--- config.mk ---
export PLATFORM = ihp-sg13g2
export DESIGN_NAME = mlsu_req_arbiter
export DESIGN_NICKNAME = d
export VERILOG_FILES = /design/src/rtl/mlsu_pkg.sv /design/src/rtl/mlsu_rr_picker.sv /design/src/rtl/mlsu_req_arbiter.sv
export SDC_FILE = /design/constraint.sdc
export NUM_CORES = 1
export LEC_CHECK = 0
export CORE_AREA = 18 18 81 84
export DETAILED_ROUTE_END_ITERATION = 8
export DIE_AREA = 0 0 99 102
export DONT_BUFFER_PORTS = 1
export PLACE_DENSITY_LB_ADDON = 0.15
export SLEW_MARGIN = 25
export SYNTH_ARGS = -nofsm -noshare
export SYNTH_HDL_FRONTEND = slang
export SYNTH_SLANG_ARGS = --single-unit
--- constraint.sdc ---
create_clock -name clk_i -period 2 [get_ports clk_i]
set_input_delay 0.1 -clock clk_i [delete_from_list [all_inputs] [get_ports clk_i]]
set_output_delay 0.1 -clock clk_i [all_outputs]
set_load 0.05 [all_outputs]
--- src/rtl/mlsu_pkg.sv ---
// -----------------------------------------------------------------------------
// mlsu_pkg
//   Shared types and helpers for the MLSU request arbiter.
//   - mlsu_arb_state_e : arbiter FSM states (IDLE, HOLD)
//   - rr_next_idx      : round-robin wrap-around increment
// -----------------------------------------------------------------------------
package mlsu_pkg;

  typedef enum logic [0:0] {
    IDLE = 1'b0,
    HOLD = 1'b1
  } mlsu_arb_state_e;

  // (idx + 1) mod n, for idx < n.
  function automatic int unsigned rr_next_idx(input int unsigned idx,
                                              input int unsigned n);
    return ((idx + 1) >= n) ? 0 : (idx + 1);
  endfunction

endpackage

--- src/rtl/mlsu_rr_picker.sv ---
// -----------------------------------------------------------------------------
// mlsu_rr_picker
//   Combinational round-robin priority scan. Starting at ptr and wrapping
//   upward, returns the first index whose elig bit is set.
//
// Ports:
//   elig  in  NrReq  eligible requesters
//   ptr   in  IdW    index with highest priority this cycle
//   valid out 1      at least one requester is eligible
//   idx   out IdW    winning index (0 when valid is low)
// -----------------------------------------------------------------------------
module mlsu_rr_picker #(
  parameter int unsigned NrReq = 2,
  parameter int unsigned IdW   = (NrReq > 1) ? $clog2(NrReq) : 1
) (
  input  logic [NrReq-1:0] elig,
  input  logic [IdW-1:0]   ptr,
  output logic             valid,
  output logic [IdW-1:0]   idx
);

  // Candidate gi is the requester at distance gi from ptr (with wrap), so
  // candidate 0 has the highest priority.
  logic [IdW-1:0]   cand_idx [NrReq];
  logic [NrReq-1:0] cand_elig;

  for (genvar gi = 0; gi < NrReq; gi++) begin : g_cand
    always_comb begin : p_wrap
      int unsigned sum;
      sum = 32'(ptr) + 32'(gi);
      if (sum >= NrReq) begin
        sum = sum - NrReq;
      end
      cand_idx[gi] = IdW'(sum);
    end
    assign cand_elig[gi] = elig[cand_idx[gi]];
  end

  // Scan from the lowest priority upward so the closest candidate wins.
  always_comb begin
    valid = 1'b0;
    idx   = '0;
    for (int k = int'(NrReq) - 1; k >= 0; k--) begin
      if (cand_elig[k]) begin
        valid = 1'b1;
        idx   = cand_idx[k];
      end
    end
  end

endmodule

--- src/rtl/mlsu_req_arbiter.sv ---
// -----------------------------------------------------------------------------
// mlsu_req_arbiter
//   Round-robin arbiter sharing the MLSU control-machine request port among
//   NrReq load/store issue sources. A grant that is not accepted immediately
//   is locked until the control machine takes it, so valid/payload/id stay
//   stable downstream. Outstanding stores are counted and reported.
//
// Build option:
//   MLSU_ARB_LDST_ORDER_EN  defined: loads are held back while any store is
//                           outstanding. Undefined: only the store limit
//                           MaxStOutst gates issue.
//
// Ports:
//   clk_i, rst_i          clock, asynchronous active-high reset
//   req_valid_i[NrReq]    per-requester valid
//   req_ready_o[NrReq]    per-requester ready (handshake on granted source)
//   req_i[NrReq]          per-requester payload
//   req_is_store_i[NrReq] per-requester store flag
//   mlsu_req_valid_o      valid to control machine
//   mlsu_req_ready_i      ready from control machine
//   mlsu_req_o            granted payload
//   mlsu_req_id_o         granted requester index
//   st_done_i             one pulse per completed store
//   st_pending_o          at least one store outstanding
//   st_outst_cnt_o        outstanding store count
// -----------------------------------------------------------------------------
module mlsu_req_arbiter
  import mlsu_pkg::*;
#(
  parameter int unsigned NrReq      = 2,
  parameter int unsigned MaxStOutst = 4,
  parameter type         mlsu_init_req_t = logic,
  parameter int unsigned IdW        = (NrReq > 1) ? $clog2(NrReq) : 1,
  parameter int unsigned CntW       = $clog2(MaxStOutst + 1)
) (
  input  logic                 clk_i,
  input  logic                 rst_i,
  input  logic [NrReq-1:0]     req_valid_i,
  output logic [NrReq-1:0]     req_ready_o,
  input  mlsu_init_req_t       req_i [NrReq],
  input  logic [NrReq-1:0]     req_is_store_i,
  output logic                 mlsu_req_valid_o,
  input  logic                 mlsu_req_ready_i,
  output mlsu_init_req_t       mlsu_req_o,
  output logic [IdW-1:0]       mlsu_req_id_o,
  input  logic                 st_done_i,
  output logic                 st_pending_o,
  output logic [CntW-1:0]      st_outst_cnt_o
);

  localparam logic [CntW-1:0] MAX_CNT = CntW'(MaxStOutst);

  mlsu_arb_state_e state_reg, state_next;
  logic [IdW-1:0]  ptr_reg,   ptr_next;
  logic [IdW-1:0]  lock_reg,  lock_next;
  logic [CntW-1:0] cnt_reg,   cnt_next;

  logic [NrReq-1:0] elig;
  logic             store_blk;
  logic             load_blk;
  logic             pick_valid;
  logic [IdW-1:0]   winner;
  logic             grant_vld;
  logic [IdW-1:0]   grant_id;
  logic             handshake;
  logic             st_inc;
  logic             st_dec;

  // ---------------------------------------------------------------------------
  // Eligibility (only consulted in IDLE; a locked grant is never revoked)
  // ---------------------------------------------------------------------------
  assign store_blk = (cnt_reg == MAX_CNT);
`ifdef MLSU_ARB_LDST_ORDER_EN
  assign load_blk  = (cnt_reg != '0);
`else
  assign load_blk  = 1'b0;
`endif

  for (genvar gi = 0; gi < NrReq; gi++) begin : g_elig
    assign elig[gi] = req_valid_i[gi] &
                      ~(req_is_store_i[gi] ? store_blk : load_blk);
  end

  mlsu_rr_picker #(
    .NrReq (NrReq),
    .IdW   (IdW)
  ) u_picker (
    .elig  (elig),
    .ptr   (ptr_reg),
    .valid (pick_valid),
    .idx   (winner)
  );

  // ---------------------------------------------------------------------------
  // FSM next-state and grant selection
  // ---------------------------------------------------------------------------
  always_comb begin
    state_next = state_reg;
    ptr_next   = ptr_reg;
    lock_next  = lock_reg;
    grant_vld  = 1'b0;
    grant_id   = winner;
    unique case (state_reg)
      IDLE: begin
        grant_vld = pick_valid;
        if (pick_valid) begin
          if (mlsu_req_ready_i) begin
            ptr_next = IdW'(rr_next_idx(32'(winner), NrReq));
          end else begin
            lock_next  = winner;
            state_next = HOLD;
          end
        end
      end
      HOLD: begin
        grant_vld = 1'b1;
        grant_id  = lock_reg;
        if (mlsu_req_ready_i) begin
          ptr_next   = IdW'(rr_next_idx(32'(lock_reg), NrReq));
          state_next = IDLE;
        end
      end
      default: begin
        state_next = IDLE;
      end
    endcase
  end

  // Reset gates the request path directly so a held grant disappears at once.
  assign mlsu_req_valid_o = grant_vld & ~rst_i;
  assign handshake        = mlsu_req_valid_o & mlsu_req_ready_i;
  assign mlsu_req_id_o    = mlsu_req_valid_o ? grant_id : '0;
  assign mlsu_req_o       = mlsu_req_valid_o ? req_i[grant_id] : '0;

  for (genvar gi = 0; gi < NrReq; gi++) begin : g_ready
    assign req_ready_o[gi] = handshake & (grant_id == IdW'(gi));
  end

  // ---------------------------------------------------------------------------
  // Outstanding store counter. A done pulse with nothing outstanding is
  // ignored; an increment and decrement together cancel.
  // ---------------------------------------------------------------------------
  assign st_inc = handshake & req_is_store_i[grant_id];
  assign st_dec = st_done_i & (cnt_reg != '0);

  always_comb begin
    cnt_next = cnt_reg;
    if (st_inc && !st_dec && (cnt_reg != MAX_CNT)) begin
      cnt_next = cnt_reg + CntW'(1);
    end else if (!st_inc && st_dec) begin
      cnt_next = cnt_reg - CntW'(1);
    end
  end

  assign st_pending_o   = (cnt_reg != '0);
  assign st_outst_cnt_o = cnt_reg;

  // ---------------------------------------------------------------------------
  // State registers
  // ---------------------------------------------------------------------------
  always_ff @(posedge clk_i or posedge rst_i) begin
    if (rst_i) begin
      state_reg <= IDLE;
      ptr_reg   <= '0;
      lock_reg  <= '0;
      cnt_reg   <= '0;
    end else begin
      state_reg <= state_next;
      ptr_reg   <= ptr_next;
      lock_reg  <= lock_next;
      cnt_reg   <= cnt_next;
    end
  end

endmodule

==> impl_metrics.tcl, run 1 <==
set metrics [dict create \
    status "finished, final reports clean" \
    drc 0 \
    vias_per_cell 6.89 \
    cp.required_ns 2.03 \
    grt_max_degree 11 \
    finClkSkew_ns 0.00696 \
    clkTransAtPathRegs_ns 0.04 \
    drv_cap 0 \
    r2r_slack_ns 0.45 \
    cts_resized 0 \
    rsz0062_at_grt "false" \
    final-max-slew-violation-count 0 \
    io_pins 19 \
    cp-start-kind "flop" \
    cp_max_fo 7 \
    finalSetupViolations 0 \
    synth_seq_area_share_pct 27.4 \
    gp_congestion 0.444 \
    start_util_pct 26.7 \
    dp_cells 90 \
    internal_power_uw 278 \
    synth_top_cell_by_area "dfrbpq_1" \
    hold_class "input port to flop" \
    fillers 282 \
    synth_area_per_cell_um2 12.5 \
    vias 648 \
    grt_usage_pct 3.70 \
    nets 106 \
    tns_ns 0 \
    p_sw_share_pct 39.7 \
    synth.top_cells.by_area "dfrbpq_1 (27%), a21oi_1 (6.8%), a221oi_1 (6.8%), and2_1 (6.8%), nand2_1 (5.4%)" \
    postRouteWirelength_um 2440 \
    p_per_area_nw_per_um2 405 \
    switchingPower_uw 183 \
    wire_per_inst_um 26.0 \
    ant_nets 0 \
    worstPathArrival_ns 1.58 \
    antenna_found_initial 0 \
    place_hpwl_um 2020 \
    synth_top_cell_area_share_pct 27.4 \
    drv_fanout 0 \
    fin_crit_sh_pct 77.7 \
    grt_overflow 0 \
    die_w_um 99 \
    seqPwrFrac_pct 44.4 \
    fin_crit_ns 1.55 \
    ys_types 27 \
    path_class "flop to flop" \
    cts_tree "done" \
    num_antenna_cells 0 \
    final_cells 94 \
    slew_headroom_pct 82.3 \
    peakVddDrop_mv 1.49 \
    cts_hold_buffers 0 \
    drive_gt1_share_pct 7.45 \
    num_rows 17 \
    die_h_um 102 \
    end_kind "flop" \
    pwr-share-clk_pct 12.5 \
    grt_pass1_vias 643 \
    final-hold-violation-count 0 \
    synthCells 86 \
    synth-seq-cells 6 \
    placed_cell_area_um2 1090 \
    dieArea_um2 10100 \
    drt-initial-drc-count 38 \
    fmax_mhz 643 \
    synth.net_count 96 \
    cts_root_buf "buf_2" \
    grt_pass1_wl_um 4020 \
    leakage_uw 0.182 \
    core-area_um2 4010 \
    clock-sinks 6 \
    cts_buffers 3 \
    clk_latency_ns 0.15 \
    syn_area_um2 1070 \
    worst_pin_slew_ns 0.443 \
    yosysWarnings 1 \
    largest_reg_flops 3 \
    area_growth_pct 6.09 \
    tap_cells 0 \
    htreeDepth 1 \
    port-buffer-count 0 \
    cts_buffer_depth 2 \
    cts_setup_buffers 0 \
    design_area_um2 1140 \
    power_frac_comb_pct 43.1 \
    drtPass1Iterations 4 \
]
==> metal layers <==
| metal | up-vias | global-route usage [%] | wire length, um |
|---|---|---|---|
| Metal5 | - | 0 | 0 |
| Metal4 | 0 | 0 | 49 |
| Metal3 | 14 | 5.65 | 994 |
| Metal2 | 304 | 9.54 | 1400 |
| Metal1 | 330 | - | - |
==> metrics by stage <==
step | worst slack, ns | hold WS (ns) | utilization [%] | power (uW)
6_report | 0.446 | 0.0722 | 28.4 | 461
5_1_grt | 0.300 | 0.0755 | 28.4 | 496
4_1_cts | 0.440 | 0.00958 | 28.0 | 466
3_5_place_dp | 0.451 | 0.166 | 27.3 | 406
3_3_place_gp | 0.421 | 0.161 | 27.3 | 411
2_1_floorplan | 0.477 | 0.220 | - | 365
==> critical path: stages (launching register included) <==
cell	delay, ns
dfrbpq_1	0.38
and2_1	0.21
a21oi_2	0.10
o21ai_1	0.21
a221oi_1	0.19
or4_1	0.25
nor3_2	0.09
==> layout make-up <==
class                           instances  area [um2]  share of cell area, %
Inverter                                6        32.7                   2.87
Multi-Input combinational cell         72         724                   63.6
Clock buffer                            3        27.2                   2.39
Sequential cell                         6         294                   25.8
Timing Repair Buffer                    7        59.9                   5.26
==> power groups by stage <==
stage / clock, uW / sequential (uW) / combinational, uW
after detailed placement: 0 / 206 / 200
after global placement: 0 / 207 / 204
final: 57.7 / 204 / 198
after CTS: 61.3 / 205 / 200
after global routing: 70.4 / 206 / 219
after floorplan: 0 / 230 / 135
==> cell families (layout without fill, tap and decap cells) <==
family	Yosys count	in the layout	synth area share, %
buf+inv	8	16	5.08
flops	6	6	27.4
simple gates	46	46	39.8
compound gates	25	25	26.1
mux	1	1	1.69
==> layout by cell type, fill, tap and decap left out, types with 3 or more instances in the layout <==
cell type / netlist / layout
and2_1: 8 / 8
nand2_1: 8 / 8
a21oi_1: 8 / 8
nor2_1: 7 / 7
inv_1: 6 / 6
dfrbpq_1: 6 / 6
buf_1: 1 / 6
nand2b_1: 5 / 5
o21ai_1: 5 / 5
a221oi_1: 5 / 5
nand3_1: 4 / 4
a21o_1: 3 / 3
buf_2: 0 / 3
==> final timing paths <==
path | start | endpoint | cells after the start
worst max-delay path | st_outst_cnt_o[2]$_DFFE_PP0P_ | st_outst_cnt_o[0]$_DFFE_PP0P_ | 6
worst min-delay path | st_done_i | st_outst_cnt_o[1]$_DFFE_PP0P_ | 2
worst max register to register | st_outst_cnt_o[2]$_DFFE_PP0P_ | st_outst_cnt_o[0]$_DFFE_PP0P_ | 6
worst min register to register | lock_reg$_DFFE_PP0P_ | lock_reg$_DFFE_PP0P_ | 2
max in group asynchronous | rst_i | lock_reg$_DFFE_PP0P_ | 1
min in group asynchronous | rst_i | st_outst_cnt_o[2]$_DFFE_PP0P_ | 1
==> Yosys cell counts <==
cell and count:
nand2b_1 5, or2_1 1, or4_1 1, nand3_1 4, nor2b_1 2, and4_1 1
buf_1 1, nand2_1 8, o21ai_1 5, a21oi_1 8, buf_4 1, and2_1 8
nor3_1 2, a22oi_1 2, inv_1 6, mux2_1 1, nor2_2 1, a21o_1 3
or3_1 1, a21oi_2 2, dfrbpq_1 6, nand4_1 1, and3_1 1, nor3_2 1
nand3b_1 2, a221oi_1 5, nor2_1 7
Note: power is estimated with default switching activity, not from simulation.
==> run 2, diff against run 1 <==
==> constraint.sdc (replaced) <==
create_clock -name clk_i -period 1.6 [get_ports clk_i]
set_input_delay 0.08 -clock clk_i [delete_from_list [all_inputs] [get_ports clk_i]]
set_output_delay 0.08 -clock clk_i [all_outputs]
set_load 0.05 [all_outputs]
==> run 2 against run 1 <==
Against the previous run: global-route usage rose by 0.083 points; register-to-register slack got worse by 0.26 ns; final cell count rose by 6.4%; fmax rose by 9.6%; first-iteration DRC count rose by 140%; highest routed layer unchanged; critical path depth did not move; critical path type unchanged; utilization rose by 1.9 points; clock power rose by 25%; sequential power rose by 25%; combinational power rose by 34%; sequential cell count did not move.
==> impl_metrics.tcl, run 2 (synthesis results as in run 1) <==
set metrics [dict create \
    status "finished, final reports clean" \
    cts_tree "done" \
    holdPathStages 2 \
    num_antenna_cells 0 \
    gp_congestion 0.443 \
    drv_fanout 0 \
    io_pins 19 \
    cts_setup_buffers 0 \
    r2r_slack_ns 0.18 \
    worstRegToRegCells 6 \
    drt-initial-drc-count 90 \
    start_util_pct 26.7 \
    fmax_mhz 705 \
    peakVddDrop_mv 1.82 \
    antenna_found_initial 0 \
    layout_commonest_cell "buf_1" \
    area_growth_pct 13.2 \
    nets 112 \
    finClkSkew_ns 0.00232 \
    vias_per_cell 6.53 \
    grt_usage_pct 3.79 \
    clk_latency_ns 0.14 \
    hp-start "st_done_i" \
    drc 0 \
    mostFrequentLayoutCells "buf_1 (10), and2_1 (8), nand2_1 (8), a21oi_1 (8), nor2_1 (7)" \
    grt_overflow 0 \
    path_class "flop to flop" \
    port-buffer-count 0 \
    tns_ns 0 \
    r2r_start "st_outst_cnt_o[2]$_DFFE_PP0P_" \
    die_h_um 102 \
    grt_pass1_vias 598 \
    cts_root_buf "buf_2" \
    worstPathArrival_ns 1.44 \
    cts_buffer_depth 2 \
    dr.max_layer_used "Metal4" \
    htreeDepth 1 \
    grt_pass1_wl_um 4100 \
    metal2Wirelength_um 1490 \
    vias 653 \
    place_hpwl_um 2000 \
    wl_metal4_um 73 \
    utilization_pct 30.3 \
    tap_cells 0 \
    worst_hold_slack_ns 0.0603 \
    p_per_area_nw_per_um2 489 \
    dieArea_um2 10100 \
    drv_cap 0 \
    drive_gt1_share_pct 9.00 \
    end_kind "flop" \
    die_w_um 99 \
    num_rows 17 \
    largest_reg_flops 3 \
    cp_cell_sequence "and2_1 -> a21oi_2 -> o21ai_1 -> a221oi_1 -> or4_1 -> nor3_2" \
    rsz0062_at_grt "false" \
    fin_crit_sh_pct 88.6 \
    hold_class "input port to flop" \
    slowest_delay_ns 0.26 \
    r2r_end "st_outst_cnt_o[0]$_DFFE_PP0P_" \
    clkTransAtPathRegs_ns 0.04 \
    clock-sinks 6 \
    final-hold-violation-count 0 \
    finalSetupViolations 0 \
    grt_max_degree 11 \
    postRouteWirelength_um 2530 \
    hold_end "st_outst_cnt_o[1]$_DFFE_PP0P_" \
    wire_per_inst_um 25.3 \
    ant_nets 0 \
    cp-start-kind "flop" \
    final-max-slew-violation-count 0 \
    cts_buffers 3 \
    cp.required_ns 1.62 \
    wl_metal3_um 965 \
    cp_max_fo 7 \
    drtPass1Iterations 4 \
    worst_pin_slew_ns 0.328 \
    slowest_stage "or4_1" \
    slew_headroom_pct 86.9 \
    leakage_uw 0.178 \
    fin_crit_ns 1.42 \
    core-area_um2 4010 \
]
-- run 2: cell count changes in the layout (fill, tap and decap cells not counted), sizes merged --
cell,delta
buf,+6
-- run 2: stage by stage --
step	total power (uW)	area [um2]	setup slack, ns	instances
6_report	593	1210	0.182	100
4_1_cts	598	1210	0.196	100
3_3_place_gp	526	1170	0.290	96
2_1_floorplan	456	1070	0.0965	86
5_1_grt	636	1210	0.0649	100
3_5_place_dp	521	1170	0.239	96
-- run 2: critical path: cells and delay by family, from the launching register on --
family             cells  cell delay [ns]
AOI/OAI and AO/OA      3             0.53
DFF                    1             0.25
and+or+nand+nor        3             0.51
-- run 2: repair_timing --
| item | 4_1_cts | 5_1_grt |
|---|---|---|
| hold endpoints to repair | 1 | 0 |
| hold buffers | 1 | 0 |
| gates resized for setup | 0 | 0 |
| endpoints found under the setup margin | 0 | 0 |
-- run 2: layer usage --
| layer | up-vias | GRT usage, % |
|---|---|---|
| Metal5 | - | 0 |
| Metal4 | 0 | 0 |
| Metal3 | 13 | 5.43 |
| Metal1 | 342 | - |
| Metal2 | 298 | 10.2 |
-- run 2: cell type report --
| cell class | count | area (um2) |
|---|---|---|
| Sequential cell | 6 | 294 |
| Fill cell | 282 | 2800 |
| Timing Repair Buffer | 13 | 136 |
| Clock buffer | 3 | 27.2 |
| Inverter | 6 | 32.7 |
| Multi-Input combinational cell | 72 | 724 |
-- run 2: worst max-delay path by stage --
stage                                             start                       endpoint  slack [ns]  cells past startpoint
after global placement    st_outst_cnt_o[2]$_DFFE_PP0P_  st_outst_cnt_o[0]$_DFFE_PP0P_        0.29                      6
final                     st_outst_cnt_o[2]$_DFFE_PP0P_  st_outst_cnt_o[0]$_DFFE_PP0P_        0.18                      6
after global routing      st_outst_cnt_o[2]$_DFFE_PP0P_  st_outst_cnt_o[0]$_DFFE_PP0P_        0.06                      6
after floorplan           st_outst_cnt_o[1]$_DFFE_PP0P_                     mlsu_req_o         0.1                      5
after detailed placement  st_outst_cnt_o[2]$_DFFE_PP0P_  st_outst_cnt_o[0]$_DFFE_PP0P_        0.24                      6
after CTS                 st_outst_cnt_o[2]$_DFFE_PP0P_  st_outst_cnt_o[0]$_DFFE_PP0P_        0.20                      6
-- run 2: power breakdown --
group	switching, uW	internal, uW
combinational	182	82.3
sequential	16.1	240
clock	35.4	36.9
total	234	359
